--- config.mk ---
export PLATFORM = ihp-sg13g2
export DESIGN_NAME = shift_left_unit_seq
export DESIGN_NICKNAME = d
export VERILOG_FILES = /design/src/rtl/shift_left_unit_seq_pkg.sv /design/src/rtl/shift_left_unit_seq_step.sv /design/src/rtl/shift_left_unit_seq.sv
export SDC_FILE = /design/constraint.sdc
export NUM_CORES = 1
export LEC_CHECK = 0
export ABC_AREA = 1
export BUFFER_PORTS_ARGS = -buffer_cell sg13g2_buf_2
export CORE_MARGIN = 22
export CORE_UTILIZATION = 40
export DETAILED_ROUTE_END_ITERATION = 10
export MAX_ROUTING_LAYER = Metal4
export PLACE_DENSITY = 0.69
export SETUP_SLACK_MARGIN = 0.2
export SLEW_MARGIN = 20
export SYNTH_ARGS = -nofsm -noshare
export SYNTH_HDL_FRONTEND = slang
export SYNTH_SLANG_ARGS = --single-unit
--- constraint.sdc ---
create_clock -name clk -period 1.3 [get_ports clk]
set_clock_uncertainty 0.1 [all_clocks]
set_input_delay 0.195 -clock clk [delete_from_list [all_inputs] [get_ports clk]]
set_output_delay 0.195 -clock clk [all_outputs]
set_load 0.01 [all_outputs]
--- src/rtl/shift_left_unit_seq_pkg.sv ---
// Shared definitions for the multi-cycle left-shift unit: mode codes, FSM
// encodings and the per-bit 4:1 selector used by the one-step shifter.
package shift_left_unit_seq_pkg;

    typedef enum logic [1:0] {
        SHL_LOG = 2'b00,
        SHL_ROT = 2'b01,
        SHL_CRY = 2'b10,
        SHL_REP = 2'b11
    } shl_mode_e;

    typedef enum logic [1:0] {
        ST_IDLE  = 2'b00,
        ST_SHIFT = 2'b01,
        ST_DONE  = 2'b10
    } shl_state_e;

    function automatic logic mux4to1(input logic [3:0] d, input logic [1:0] s);
        logic y;
        case (s)
            2'b00:   y = d[0];
            2'b01:   y = d[1];
            2'b10:   y = d[2];
            2'b11:   y = d[3];
            default: y = 1'b0;
        endcase
        return y;
    endfunction

endpackage

--- src/rtl/shift_left_unit_seq_step.sv ---
// Combinational single-step left shifter: every result bit is picked by a
// 4:1 selector; only bit 0 differs between the modes.
module shl_step_8bit
    import shift_left_unit_seq_pkg::*;
#(
    parameter int WIDTH = 8
) (
    input  logic [WIDTH-1:0] f,
    input  logic             cout,
    input  shl_mode_e        mode,
    output logic [WIDTH-1:0] f_nxt,
    output logic             cout_nxt
);

    // Next-value selection for one 1-bit left step
    always_comb begin
        f_nxt    = {WIDTH{1'b0}};
        cout_nxt = f[WIDTH-1];
        // bit 0 inputs ordered by mode code: REP, CRY, ROT, LOG
        f_nxt[0] = mux4to1({f[0], cout, f[WIDTH-1], 1'b0}, mode);
        for (int i = 1; i < WIDTH; i++) begin
            f_nxt[i] = mux4to1({4{f[i-1]}}, mode);
        end
    end

endmodule

--- src/rtl/shift_left_unit_seq.sv ---
// Multi-cycle left-shift unit: FSM, step counter and result registers; the
// actual bit movement is done by shl_step_8bit one position per clock.
module shift_left_unit_seq
    import shift_left_unit_seq_pkg::*;
#(
    parameter int WIDTH = 8,
    parameter int CNT_W = 3
) (
    input  logic             clk,
    input  logic             rst_n,
    input  logic             start,
    input  logic             sel0,
    input  logic             sel1,
    input  logic [WIDTH-1:0] x,
    input  logic             cin,
    input  logic [CNT_W-1:0] amount,
    output logic [WIDTH-1:0] f,
    output logic             cout,
    output logic             busy,
    output logic             done
);

    shl_state_e       state_r;
    shl_mode_e        mode_r;
    logic [WIDTH-1:0] f_r;
    logic             cout_r;
    logic [CNT_W-1:0] count_r;
    logic             busy_r;
    logic             done_r;
    logic [WIDTH-1:0] f_nxt_s;
    logic             cout_nxt_s;
    shl_mode_e        mode_in_s;

    assign mode_in_s = shl_mode_e'({sel1, sel1 ? sel0 : sel0});

    shl_step_8bit #(.WIDTH(WIDTH)) u_step (
        .f        (f_r),
        .cout     (cout_r),
        .mode     (mode_r),
        .f_nxt    (f_nxt_s),
        .cout_nxt (cout_nxt_s)
    );

    // Control FSM with registered result, counter and status outputs
    always_ff @(posedge clk or negedge rst_n) begin
        if (!rst_n) begin
            state_r <= ST_IDLE;
            mode_r  <= SHL_LOG;
            f_r     <= {WIDTH{1'b0}};
            cout_r  <= 1'b0;
            count_r <= {CNT_W{1'b0}};
            busy_r  <= 1'b0;
            done_r  <= 1'b0;
        end else begin
            case (state_r)
                ST_IDLE: begin
                    if (start) begin
                        f_r     <= x;
                        // only the through-carry mode seeds the carry from cin
                        cout_r  <= (mode_in_s == SHL_CRY) ? cin : 1'b0;
                        count_r <= amount;
                        mode_r  <= mode_in_s;
                        busy_r  <= 1'b1;
                        state_r <= ST_SHIFT;
                    end else begin
                        state_r <= ST_IDLE;
                    end
                end
                ST_SHIFT: begin
                    if (count_r != {CNT_W{1'b0}}) begin
                        f_r     <= f_nxt_s;
                        cout_r  <= cout_nxt_s;
                        count_r <= count_r - {{(CNT_W-1){1'b0}}, 1'b1};
                    end else begin
                        done_r  <= 1'b1;
                        state_r <= ST_DONE;
                    end
                end
                ST_DONE: begin
                    done_r  <= 1'b0;
                    busy_r  <= 1'b0;
                    state_r <= ST_IDLE;
                end
                default: begin
                    done_r  <= 1'b0;
                    busy_r  <= 1'b0;
                    state_r <= ST_IDLE;
                end
            endcase
        end
    end

    assign f    = f_r;
    assign cout = cout_r;
    assign busy = busy_r;
    assign done = done_r;

endmodule

==> qor.json, run 1 <==
{
  "viasPerCell": 5.306,
  "cts.clk_slew.worst_paths_ns": 0.06,
  "r2r_setup_slack_ns": 0.30,
  "grt-busiest-layer": "Metal2",
  "endpoint_arrival_time_on_the_critical_path_ns": 0.96,
  "initial_utilization_pct": 42.34,
  "slew_at_the_pin_with_the_worst_max_slew_slack_ns": 0.2319,
  "clockBufferDepth": 2,
  "crit-reg2reg-capture": "f[5]",
  "report.final.setup_viol": 0,
  "drt_pre_antenna_iters": 4,
  "grt.metal3_usage_pct": 7.443,
  "io_pins": 28,
  "mostFrequentLayoutCell": "buf_2",
  "drt_iter0_markers": 33,
  "final_layout_setup_total_negative_slack_ns": 0,
  "finalNetCount": 161,
  "grt_overflow_total": 0,
  "diodes": 0,
  "ys_ff_latch": 18,
  "critical_path.cell_chain": "inv_2 -> nand2_2 -> buf_4 -> buf_4 -> nand2_1 -> o21ai_1 -> nand2_1 -> o21ai_1",
  "origin_of_the_worst_min_delay_path": "sel0",
  "dr_drc_count": 0,
  "total_power_uw": 2393,
  "most_used_cells_in_the_layout_excluding_fill_and_tap_cells": "buf_2 (34), nand2_1 (19), dfrbpq_1 (18)",
  "worst_ir_drop_vdd_uv": 7859,
  "final_antenna_net_count": 0,
  "clk_latency_ns": 0.18,
  "postSynthAreaPerCell_um2": 15.57,
  "grt_first_pass_wirelength_um": 5119,
  "fin_hold_ws_ns": 0.08493,
  "netlist_instances": 105,
  "synthSimpleGateAreaFrac_pct": 20.42,
  "largest_family_of_logic_cells_by_synthesized_area": "simple AND/OR/NAND/NOR gates",
  "dpl.cell_count": 135,
  "period_share_pct": 76.82,
  "pins_over_their_fanout_limit": 0,
  "grt_antenna_before_repair": 0,
  "crit_buf_inv": 3,
  "number_of_h_tree_branching_levels": 2,
  "synthMuxAreaShare_pct": 1.110,
  "power.leakage_uw": 0.1249,
  "regToRegStartpoint": "state_r[1]",
  "cts_made_buffers": 5,
  "hold_end": "mode_r[0]",
  "root_buffer": "buf_2",
  "die_area_um2": 11650,
  "timing.critical_path.to_type": "register",
  "num_vias": 764,
  "rsz0062_at_grt": "false",
  "timing.final.max_slew_violations": 0,
  "ys_types": 20,
  "taps": 0,
  "synthesis.nets": 122,
  "area.growth.synth_to_final_pct": 21.09,
  "ys_seq_area_share_pct": 53.94,
  "worstHoldPathCells": 3,
  "max_freq_ghz": 1.001,
  "critical-path-top-delay-family": "buffers and inverters",
  "min_clock_period_post_route_ns": 0.9986,
  "cts_sinks": 18,
  "metal4_usage_pct": 0,
  "max_stage_delay_ns": 0.21,
  "core.rowCount": 16,
  "dp_hpwl_um": 2537,
  "post_layout_instance_area_um2": 1980,
  "synthXorXnorAreaFrac_pct": 0.8879,
  "outcome": "completed",
  "dieWidth_um": 107.9,
  "gpl.final_weighted_congestion": 0.6524,
  "synth-warning-count": 1,
  "grt_pass1_vias": 836,
  "synth.cell_area_um2": 1635,
  "grt_util_metal2_pct": 9.757,
  "worstSetupStartpointType": "register",
  "hold_viol": 0,
  "post_route_cells_drive_above_1_share_pct": 33.33,
  "postRouteWirelength_um": 3137,
  "path_max_fanout": 8,
  "dpl_cell_area_um2": 1885,
  "fp.coreArea_um2": 3861,
  "die_y_um": 107.9,
  "wire_per_inst_um": 21.78,
  "timing_worst_setup_path_type": "register to register",
  "ctsHoldBuffers": 0,
  "reg2regPathDepth": 8,
  "global_route.usage.total_pct": 5.908,
  "min_path_type": "input pin to register",
  "cap_viol_max_count": 0,
  "port-buffer-count": 27,
  "max_slew_margin_pct": 90.75,
  "timing.critical_path.slowest_stage_cell": "dfrbpq_1",
  "cp_data_required_time_ns": 1.26,
  "synth_compound_gate_area_share_pct": 15.98,
  "layoutNonFillerInstCount": 144,
  "grt_max_degree": 9,
  "p_per_area_nw_per_um2": 1209,
  "tritoncts_clock_tree": "done"
}
## per-layer routing
layer,routed length (µm),vias to the layer above
Metal3,1497,6
Metal4,45,0
Metal1,-,430
Metal5,0,-
Metal2,1593,328
## worst min-delay path: cells and delay by family
family | cells | cell delay, ns
buffers and inverters | 2 | 0.10
AO/OA/AOI/OAI | 1 | 0.05
## worst max path at each step
stage,cells past startpoint,end,from
2_1_floorplan,7,f[6],start
3_3_place_gp,8,f[2],state_r[1]
3_5_place_dp,8,f[5],state_r[1]
4_1_cts,7,f[5],state_r[1]
5_1_grt,8,f[5],state_r[1]
6_report,8,f[5],state_r[1]
## state kept, by name (all words and copies together), names as in the netlist
signal,count
done,1
state_r,2
busy,1
f,8
cout,1
mode_r,2
count_r,3
## final cells by class
type,count,area [µm²]
fill,245,1882
clock buffer,5,45.36
inverter,13,81.65
timing repair buffer,36,328.4
clock inverter,2,10.89
multi-input combinational,70,631.4
sequential,18,881.8
## where the power goes
group	switching, µW	internal [µW]
logic	540	406
clock network	121	81.1
registers	111	1130
## synthesized netlist by cell type
master,instances,share of area [%]
mux2_1,1,1.1
o21ai_1,16,8.9
buf_1,2,0.89
nand2_1,20,8.9
dfrbpq_1,18,54
buf_8,1,1.4
a21oi_1,7,3.9
inv_1,9,3.0
nor2_1,10,4.4
nor2_2,1,0.67
a21oi_2,1,0.89
nor2b_1,1,0.55
xnor2_1,1,0.89
nand3_1,3,1.7
buf_2,1,0.55
nand2_2,4,2.7
nand2b_1,1,0.55
nor3_2,1,1.0
a21o_1,3,2.3
inv_2,4,1.8
## metrics by stage
step / utilization [%] / setup WS, ns
2_1_floorplan: - / 0.3948
3_3_place_gp: 48.83 / 0.2399
3_5_place_dp: 48.83 / 0.1912
4_1_cts: 50.42 / 0.2347
5_1_grt: 51.27 / 0.2140
6_report: 51.27 / 0.3014
## timing repair
| item | CTS | global route |
|---|---|---|
| setup buffers | 0 | 2 |
| endpoints found under the hold margin | 0 | 0 |
| setup endpoints to repair | 5 | 6 |
| resized for setup | 3 | 4 |
## logic make-up after synthesis
| family | Yosys count |
|---|---|
| AO/OA/AOI/OAI | 27 |
| XOR/XNOR | 1 |
| buffers and inverters | 17 |
| flip-flops | 18 |
| multiplexers | 1 |
| AND/OR/NAND/NOR | 41 |
No activity file was read; power rests on OpenSTA's default activity.
==> run 2: changes to the inputs <==
- PLACE_DENSITY: 0.69 -> 0.72
- clock period: 1.3 -> 0.9 ns (I/O delays scaled with it)
==> run 2 against run 1 <==
  * The flow now finishes with violations (setup timing)
  * Die area did not move
  * Combinational power rose by 120%
  * Sequential cell count stayed put
  * Power increased by 75%
  * Clock power increased by 50%
  * Clock-buffer cell count up 1
  * Critical path depth did not move
  * Utilization grew 8.7 points
  * Global-route usage increased by 0.25 points
  * Critical path type unchanged
  * Largest cell class unchanged
  * Highest routed layer unchanged
==> qor.json, run 2 (same netlist as run 1, synthesis figures left out) <==
{
  "cpMostUsedCell": "buf_1",
  "multiInputGateArea": {"value": 673.1, "unit": "µm²", "change": "+6.6%"},
  "final_layout_setup_total_negative_slack": {"value": -0.1955, "unit": "ns", "change": "-0.1955 ns"},
  "report.final.setup_viol": {"value": 9, "change": "+9"},
  "post_route_cells_drive_above_1_share": {"value": 43.20, "unit": "%", "change": "+9.9 points"},
  "timing.critical_path.from": "count_r[0]",
  "grt_antenna_before_repair": {"value": 0, "change": "unchanged"},
  "endpoint_arrival_time_on_the_critical_path": {"value": 0.92, "unit": "ns", "change": "-0.04 ns"},
  "failed_checks": "setup timing",
  "clk_latency": {"value": 0.18, "unit": "ns", "change": "about the same"},
  "max_slew_margin": {"value": 93.52, "unit": "%", "change": "+2.8 points"},
  "cp_data_required_time": {"value": 0.87, "unit": "ns", "change": "-0.39 ns"},
  "hold_end": "mode_r[0]",
  "power.leakage": {"value": 0.1077, "unit": "µW", "change": "-14%"},
  "hold_viol": {"value": 0, "change": "unchanged"},
  "worstSetupStartpointType": "register",
  "dr_wl_metal4": {"value": 20, "unit": "µm", "change": "-56%"},
  "timing_worst_setup_path_type": "register to register",
  "diodes": {"value": 0, "change": "unchanged"},
  "global_route.usage.total": {"value": 6.154, "unit": "%", "change": "+0.25 points"},
  "setup_ws": {"value": -0.04738, "unit": "ns", "change": "-0.3488 ns"},
  "grt_pass1_vias": {"value": 848, "change": "+1.4%"},
  "dieWidth": {"value": 107.9, "unit": "µm", "change": "unchanged"},
  "min_clock_period_post_route": {"value": 0.9474, "unit": "ns", "change": "-0.05123 ns"},
  "timing.final.max_slew_violations": {"value": 0, "change": "unchanged"},
  "tritoncts_clock_tree": "done",
  "dp_hpwl": {"value": 2525, "unit": "µm", "change": "-0.46%"},
  "port-buffer-count": {"value": 27, "change": "unchanged"},
  "p_per_area": {"value": 1809, "unit": "nW/µm²", "change": "+50%"},
  "finalNetCount": {"value": 185, "change": "+15%"},
  "io_pins": {"value": 28, "change": "unchanged"},
  "crit_buf_inv": {"value": 4, "change": "+1"},
  "max_stage_delay": {"value": 0.20, "unit": "ns", "change": "about the same"},
  "origin_of_the_worst_min_delay_path": "sel0",
  "drt_pre_antenna_iters": {"value": 2, "change": "-2"},
  "root_buffer": "buf_2",
  "postRouteWirelength": {"value": 3470, "unit": "µm", "change": "+11%"},
  "regToRegStartpoint": "count_r[0]",
  "n_fill_cell": {"value": 236, "change": "-3.7%"},
  "cts_sinks": {"value": 18, "change": "unchanged"},
  "crit-reg2reg-capture": "count_r[2]",
  "most_used_cells_in_the_layout_excluding_fill_and_tap_cells": "buf_2 (36), buf_1 (22), o21ai_1 (16)",
  "dr_drc_count": {"value": 0, "change": "unchanged"},
  "wire_per_inst": {"value": 20.53, "unit": "µm", "change": "-5.7%"},
  "drt_iter0_markers": {"value": 27, "change": "-18%"},
  "mostFrequentLayoutCell": "buf_2",
  "rsz0062_at_grt": "true",
  "cts.clk_slew.worst_paths": {"value": 0.06, "unit": "ns", "change": "about the same"},
  "timing.critical_path.to_type": "register",
  "route.metal3.wl": {"value": 1426, "unit": "µm", "change": "-4.7%"},
  "path_max_fanout": {"value": 2, "change": "-6"},
  "area.growth.synth_to_final_pct": 41.62,
  "die_area": {"value": 11650, "unit": "µm²", "change": "unchanged"},
  "gpl.final_weighted_congestion": {"value": 0.6096, "change": "-6.6%"},
  "cap_viol_max_count": {"value": 0, "change": "unchanged"},
  "grt_overflow_total": {"value": 0, "change": "unchanged"},
  "post_layout_instance_area": {"value": 2315, "unit": "µm²", "change": "+17%"},
  "pins_over_their_fanout_limit": {"value": 0, "change": "unchanged"},
  "critical-path-top-delay-family": "buffers and inverters",
  "worst_ir_drop_vdd": {"value": 15100, "unit": "µV", "change": "+92%"},
  "dpl_cell_area": {"value": 2021, "unit": "µm²", "change": "+7.2%"},
  "min_path_type": "input pin to register",
  "timing.critical_path.slowest_stage_cell": "dfrbpq_2",
  "num_vias": {"value": 836, "change": "+9.4%"},
  "initial_utilization": {"value": 42.34, "unit": "%", "change": "unchanged"},
  "clockBufferDepth": {"value": 2, "change": "unchanged"},
  "fp.coreArea": {"value": 3861, "unit": "µm²", "change": "unchanged"},
  "period_share": {"value": 105.3, "unit": "%", "change": "+28 points"},
  "route.layer.metal2.wl": {"value": 2023, "unit": "µm", "change": "+27%"},
  "outcome": "finished, violations left",
  "number_of_h_tree_branching_levels": {"value": 2, "change": "unchanged"},
  "critical_path.cell_chain": "nor2_2 -> buf_1 -> buf_1 -> buf_1 -> buf_1 -> nand3_1 -> o21ai_1 -> a21oi_1",
  "r2r_setup_slack": {"value": -0.05, "unit": "ns", "change": "-0.35 ns"},
  "largest_register_ff_count": {"value": 8, "change": "unchanged"},
  "max_freq": {"value": 1.056, "unit": "GHz", "change": "+5.4%"},
  "reg2regPathDepth": {"value": 8, "change": "unchanged"},
  "fin_hold_ws": {"value": 0.03029, "unit": "ns", "change": "-0.05464 ns"},
  "grt_max_degree": {"value": 9, "change": "unchanged"},
  "worstHoldPathCells": {"value": 3, "change": "unchanged"},
  "taps": {"value": 0, "change": "unchanged"},
  "core.rowCount": {"value": 16, "change": "unchanged"},
  "grt_first_pass_wirelength": {"value": 5320, "unit": "µm", "change": "+3.9%"},
  "slew_at_the_pin_with_the_worst_max_slew_slack": {"value": 0.1625, "unit": "ns", "change": "-0.06945 ns"},
  "die_y": {"value": 107.9, "unit": "µm", "change": "unchanged"},
  "cts_made_buffers": {"value": 5, "change": "unchanged"},
  "final_antenna_net_count": {"value": 0, "change": "unchanged"},
  "viasPerCell": {"value": 4.947, "change": "-6.8%"},
  "seq_area": {"value": 892.7, "unit": "µm²", "change": "+1.2%"}
}
run 2: changes by cell type in the layout (fill, tap and decap cells not counted), sizes merged:
cell	delta
buf	+25
run 2: worst min-delay path, cell delays in order:
cell and delay (ns):
buf_2 0.06, inv_1 0.04, a21oi_1 0.05
run 2: per-layer routing:
metal / vias up / track usage [%] / part of all wire (%)
Metal5: - / - / 0
Metal4: 0 / 0 / 0.58
Metal3: 4 / 6.764 / 41
Metal2: 355 / 11.49 / 58
Metal1: 477 / - / -
run 2: worst max path at each step:
stage	end	slack, ns	cells after the start
after floorplan	f[6]	0.02	6
after global placement	f[2]	-0.01	8
final	count_r[2]	-0.05	8
after CTS	count_r[1]	-0.04	6
after global routing	count_r[2]	-0.15	8
after detailed placement	f[3]	-0.04	8
run 2: final cells by class:
class	count	area share, %
Multi-Input combinational cell	70	29.08
Sequential cell	18	38.56
Timing Repair Buffer	60	26.10
Clock inverter	2	0.4702
Inverter	13	3.527
Clock buffer	6	2.273
run 2: power by group:
group	total, µW	switching (µW)	internal [µW]
clock network	302	173	129
logic	2070	1020	1060
registers	1810	151	1660
run 2: repair_timing:
item                       CTS  global route
gates resized for setup     15             8
setup endpoints to repair   27            29
setup buffers               11             4
pin swaps                   12             7
hold buffers                 0             0
run 2: stage by stage:
| stage | util, % | setup WS, ns | total power [µW] | cells |
|---|---|---|---|---|
| floorplan | - | 0.01708 | 2852 | 105 |
| global placement | 52.35 | -0.01379 | 3327 | 146 |
| detailed placement | 52.35 | -0.03787 | 3375 | 146 |
| CTS | 58.18 | -0.04028 | 4013 | 165 |
| global route | 59.96 | -0.1454 | 4471 | 169 |
| finish | 59.96 | -0.04738 | 4189 | 169 |
==> run 3: changes to the inputs <==
- CELL_PAD_IN_SITES_DETAIL_PLACEMENT: unset -> 0
- CELL_PAD_IN_SITES_GLOBAL_PLACEMENT: unset -> 1
- CORE_UTILIZATION: 40 -> 36
- PLACE_DENSITY: 0.72 -> 0.81
- REMOVE_ABC_BUFFERS: unset -> 1
==> run 3 against run 2 <==
  * Critical endpoint is now f[5]
  * Non-clock buffer count is 1 higher
  * Sequential cell count stayed put
  * The run still ends with setup timing unresolved
  * Fmax is 3.3% lower
  * Critical path depth is 1 lower
  * Die area is 6.5% higher
  * Register-to-register slack worse by 0.03 ns
  * First-iteration DRC count is 67% higher
  * Clock-buffer cell count is 1 lower
==> qor.json, run 3 (same netlist as run 1, synthesis figures left out) <==
{
  "num_vias": {"value": 897, "change": "+7.3%"},
  "layoutNonFillerInstCount": {"value": 169, "change": "unchanged"},
  "endpoint_arrival_time_on_the_critical_path": {"value": 0.94, "unit": "ns", "change": "+0.02 ns"},
  "slew_at_the_pin_with_the_worst_max_slew_slack": {"value": 0.1829, "unit": "ns", "change": "+0.02041 ns"},
  "gpl.final_weighted_congestion": {"value": 0.5968, "change": "-2.1%"},
  "dr_drc_count": {"value": 0, "change": "unchanged"},
  "largest_register_ff_count": {"value": 8, "change": "unchanged"},
  "postRouteWirelength": {"value": 3518, "unit": "µm", "change": "+1.4%"},
  "port-buffer-count": {"value": 27, "change": "unchanged"},
  "taps": {"value": 0, "change": "unchanged"},
  "core_utilization_of_the_finished_layout": {"value": 54.83, "unit": "%", "change": "-5.1 points"},
  "clk_latency": {"value": 0.19, "unit": "ns", "change": "about the same"},
  "cts_made_buffers": {"value": 5, "change": "unchanged"},
  "initial_utilization": {"value": 37.86, "unit": "%", "change": "-4.5 points"},
  "outcome": "finished, violations left",
  "grt_max_degree": {"value": 9, "change": "unchanged"},
  "final_antenna_net_count": {"value": 0, "change": "unchanged"},
  "viasPerCell": {"value": 5.308, "change": "+7.3%"},
  "worstSetupStartpointType": "register",
  "most_used_cells_in_the_layout_excluding_fill_and_tap_cells": "buf_2 (33), buf_1 (22), o21ai_1 (16), nand2_1 (16)",
  "drt_pre_antenna_iters": {"value": 4, "change": "+2"},
  "timing.final.max_slew_violations": {"value": 0, "change": "unchanged"},
  "min_path_type": "input pin to asynchronous set/reset pin",
  "cp_data_required_time": {"value": 0.86, "unit": "ns", "change": "about the same"},
  "timing.critical_path.to_type": "register",
  "area.growth.synth_to_final_pct": 44.84,
  "worst_ir_drop_vdd": {"value": 11360, "unit": "µV", "change": "-25%"},
  "tritoncts_clock_tree": "done",
  "global_route.usage.total": {"value": 5.429, "unit": "%", "change": "-0.73 points"},
  "diodes": {"value": 0, "change": "unchanged"},
  "path_max_fanout": {"value": 7, "change": "+5"},
  "grt_pass1_vias": {"value": 869, "change": "+2.5%"},
  "dieWidth": {"value": 111.4, "unit": "µm", "change": "+3.2%"},
  "die_area": {"value": 12410, "unit": "µm²", "change": "+6.5%"},
  "post_route_cells_drive_above_1_share": {"value": 42.01, "unit": "%", "change": "-1.2 points"},
  "root_buffer": "buf_2",
  "mostFrequentLayoutCell": "buf_2",
  "pins_over_their_fanout_limit": {"value": 0, "change": "unchanged"},
  "wire_per_inst": {"value": 20.82, "unit": "µm", "change": "+1.4%"},
  "grt_antenna_before_repair": {"value": 0, "change": "unchanged"},
  "grt_first_pass_wirelength": {"value": 5184, "unit": "µm", "change": "-2.6%"},
  "dpl_cell_area": {"value": 1987, "unit": "µm²", "change": "-1.7%"},
  "finalNetCount": {"value": 186, "change": "+0.54%"},
  "dp_hpwl": {"value": 2575, "unit": "µm", "change": "+2.0%"},
  "die_y": {"value": 111.4, "unit": "µm", "change": "+3.2%"},
  "min_clock_period_post_route": {"value": 0.9800, "unit": "ns", "change": "+0.03258 ns"},
  "dpl.cell_count": {"value": 144, "change": "-1.4%"},
  "max_freq": {"value": 1.020, "unit": "GHz", "change": "-3.3%"},
  "report.final.setup_viol": {"value": 13, "change": "+4"},
  "period_share": {"value": 108.9, "unit": "%", "change": "+3.6 points"},
  "fp.coreArea": {"value": 4318, "unit": "µm²", "change": "+12%"},
  "drt_iter0_markers": {"value": 45, "change": "+67%"},
  "number_of_h_tree_branching_levels": {"value": 2, "change": "unchanged"},
  "p_per_area": {"value": 1789, "unit": "nW/µm²", "change": "-1.1%"},
  "grt_overflow_total": {"value": 0, "change": "unchanged"},
  "core.rowCount": {"value": 17, "change": "+1"},
  "clockBufferDepth": {"value": 2, "change": "unchanged"},
  "failed_checks": "setup timing",
  "cts_sinks": {"value": 18, "change": "unchanged"},
  "max_slew_margin": {"value": 92.71, "unit": "%", "change": "-0.81 points"},
  "power.leakage": {"value": 0.1396, "unit": "µW", "change": "+30%"},
  "setup_ws": {"value": -0.07996, "unit": "ns", "change": "-0.03258 ns"},
  "hold_viol": {"value": 0, "change": "unchanged"},
  "cts.clk_slew.worst_paths": {"value": 0.06, "unit": "ns", "change": "about the same"},
  "post_layout_instance_area": {"value": 2368, "unit": "µm²", "change": "+2.3%"},
  "cap_viol_max_count": {"value": 0, "change": "unchanged"},
  "timing_worst_setup_path_type": "register to register",
  "rsz0062_at_grt": "true",
  "io_pins": {"value": 28, "change": "unchanged"}
}
run 3: cell types whose count changed in the layout (fill, tap and decap cells not counted):
cell      previous run  this run
buf_2               36        33
buf_4                2         0
buf_8                6        11
dfrbpq_1            12        11
dfrbpq_2             6         7
nand2_1             13        16
nand2_2             11         8
run 3: layer usage:
| metal | track usage (%) | wire [µm] | vias up |
|---|---|---|---|
| Metal4 | 0 | 89 | 0 |
| Metal5 | - | 0 | - |
| Metal3 | 5.953 | 1384 | 20 |
| Metal2 | 10.16 | 2044 | 401 |
| Metal1 | - | - | 476 |
run 3: final timing paths:
| check | startpoint | end | slack, ns | cells after the start |
|---|---|---|---|---|
| min | rst_n | state_r[1] | 0.04 | 1 |
| max in group asynchronous | rst_n | f[3] | 0.45 | 2 |
| min reg2reg | count_r[2] | count_r[2] | 0.23 | 2 |
| max | state_r[1] | f[5] | -0.08 | 7 |
| min in group clk | sel0 | mode_r[0] | 0.04 | 3 |
| max reg2reg | state_r[1] | f[5] | -0.08 | 7 |
run 3: per-stage QoR:
| stage | setup WS [ns] | hold WS [ns] | TNS, ns | power, µW |
|---|---|---|---|---|
| after floorplan | -0.1373 | 0.1320 | -1.268 | 2621 |
| after global placement | -0.01645 | 0.2019 | -0.03472 | 3256 |
| after detailed placement | -0.06204 | 0.2075 | -0.3825 | 3303 |
| after CTS | -0.05705 | 0.03304 | -0.3277 | 3876 |
| after global routing | -0.1396 | 0.02147 | -1.624 | 4494 |
| final | -0.07996 | 0.03813 | -0.6981 | 4236 |
run 3: final cells by class:
cell class	count	area [µm²]
Fill cell	244	1950
Sequential cell	18	894.5
Timing Repair Buffer	61	673.1
Multi-Input combinational cell	70	662.3
Inverter	13	81.65
Clock buffer	5	45.36
Clock inverter	2	10.89
run 3: what timing repair did:
item                       4_1_cts  5_1_grt
resized for setup               14       18
pin swaps                       11       10
setup endpoints to repair       29       29
hold buffers                     0        0
setup buffers                    9        9
run 3: worst max-delay path: stages, from the launching register on:
cell and delay [ns]:
dfrbpq_2 0.21, inv_2 0.04, nand2_2 0.10, buf_8 0.11, buf_8 0.08, o21ai_1 0.08, nand2_1 0.07, o21ai_1 0.05
run 3: where the power goes:
| group | internal, µW | switching, µW | total (µW) |
|---|---|---|---|
| logic | 1130 | 983 | 2120 |
| registers | 1670 | 166 | 1830 |
| clock network | 117 | 171 | 288 |
| total | 2920 | 1320 | 4240 |
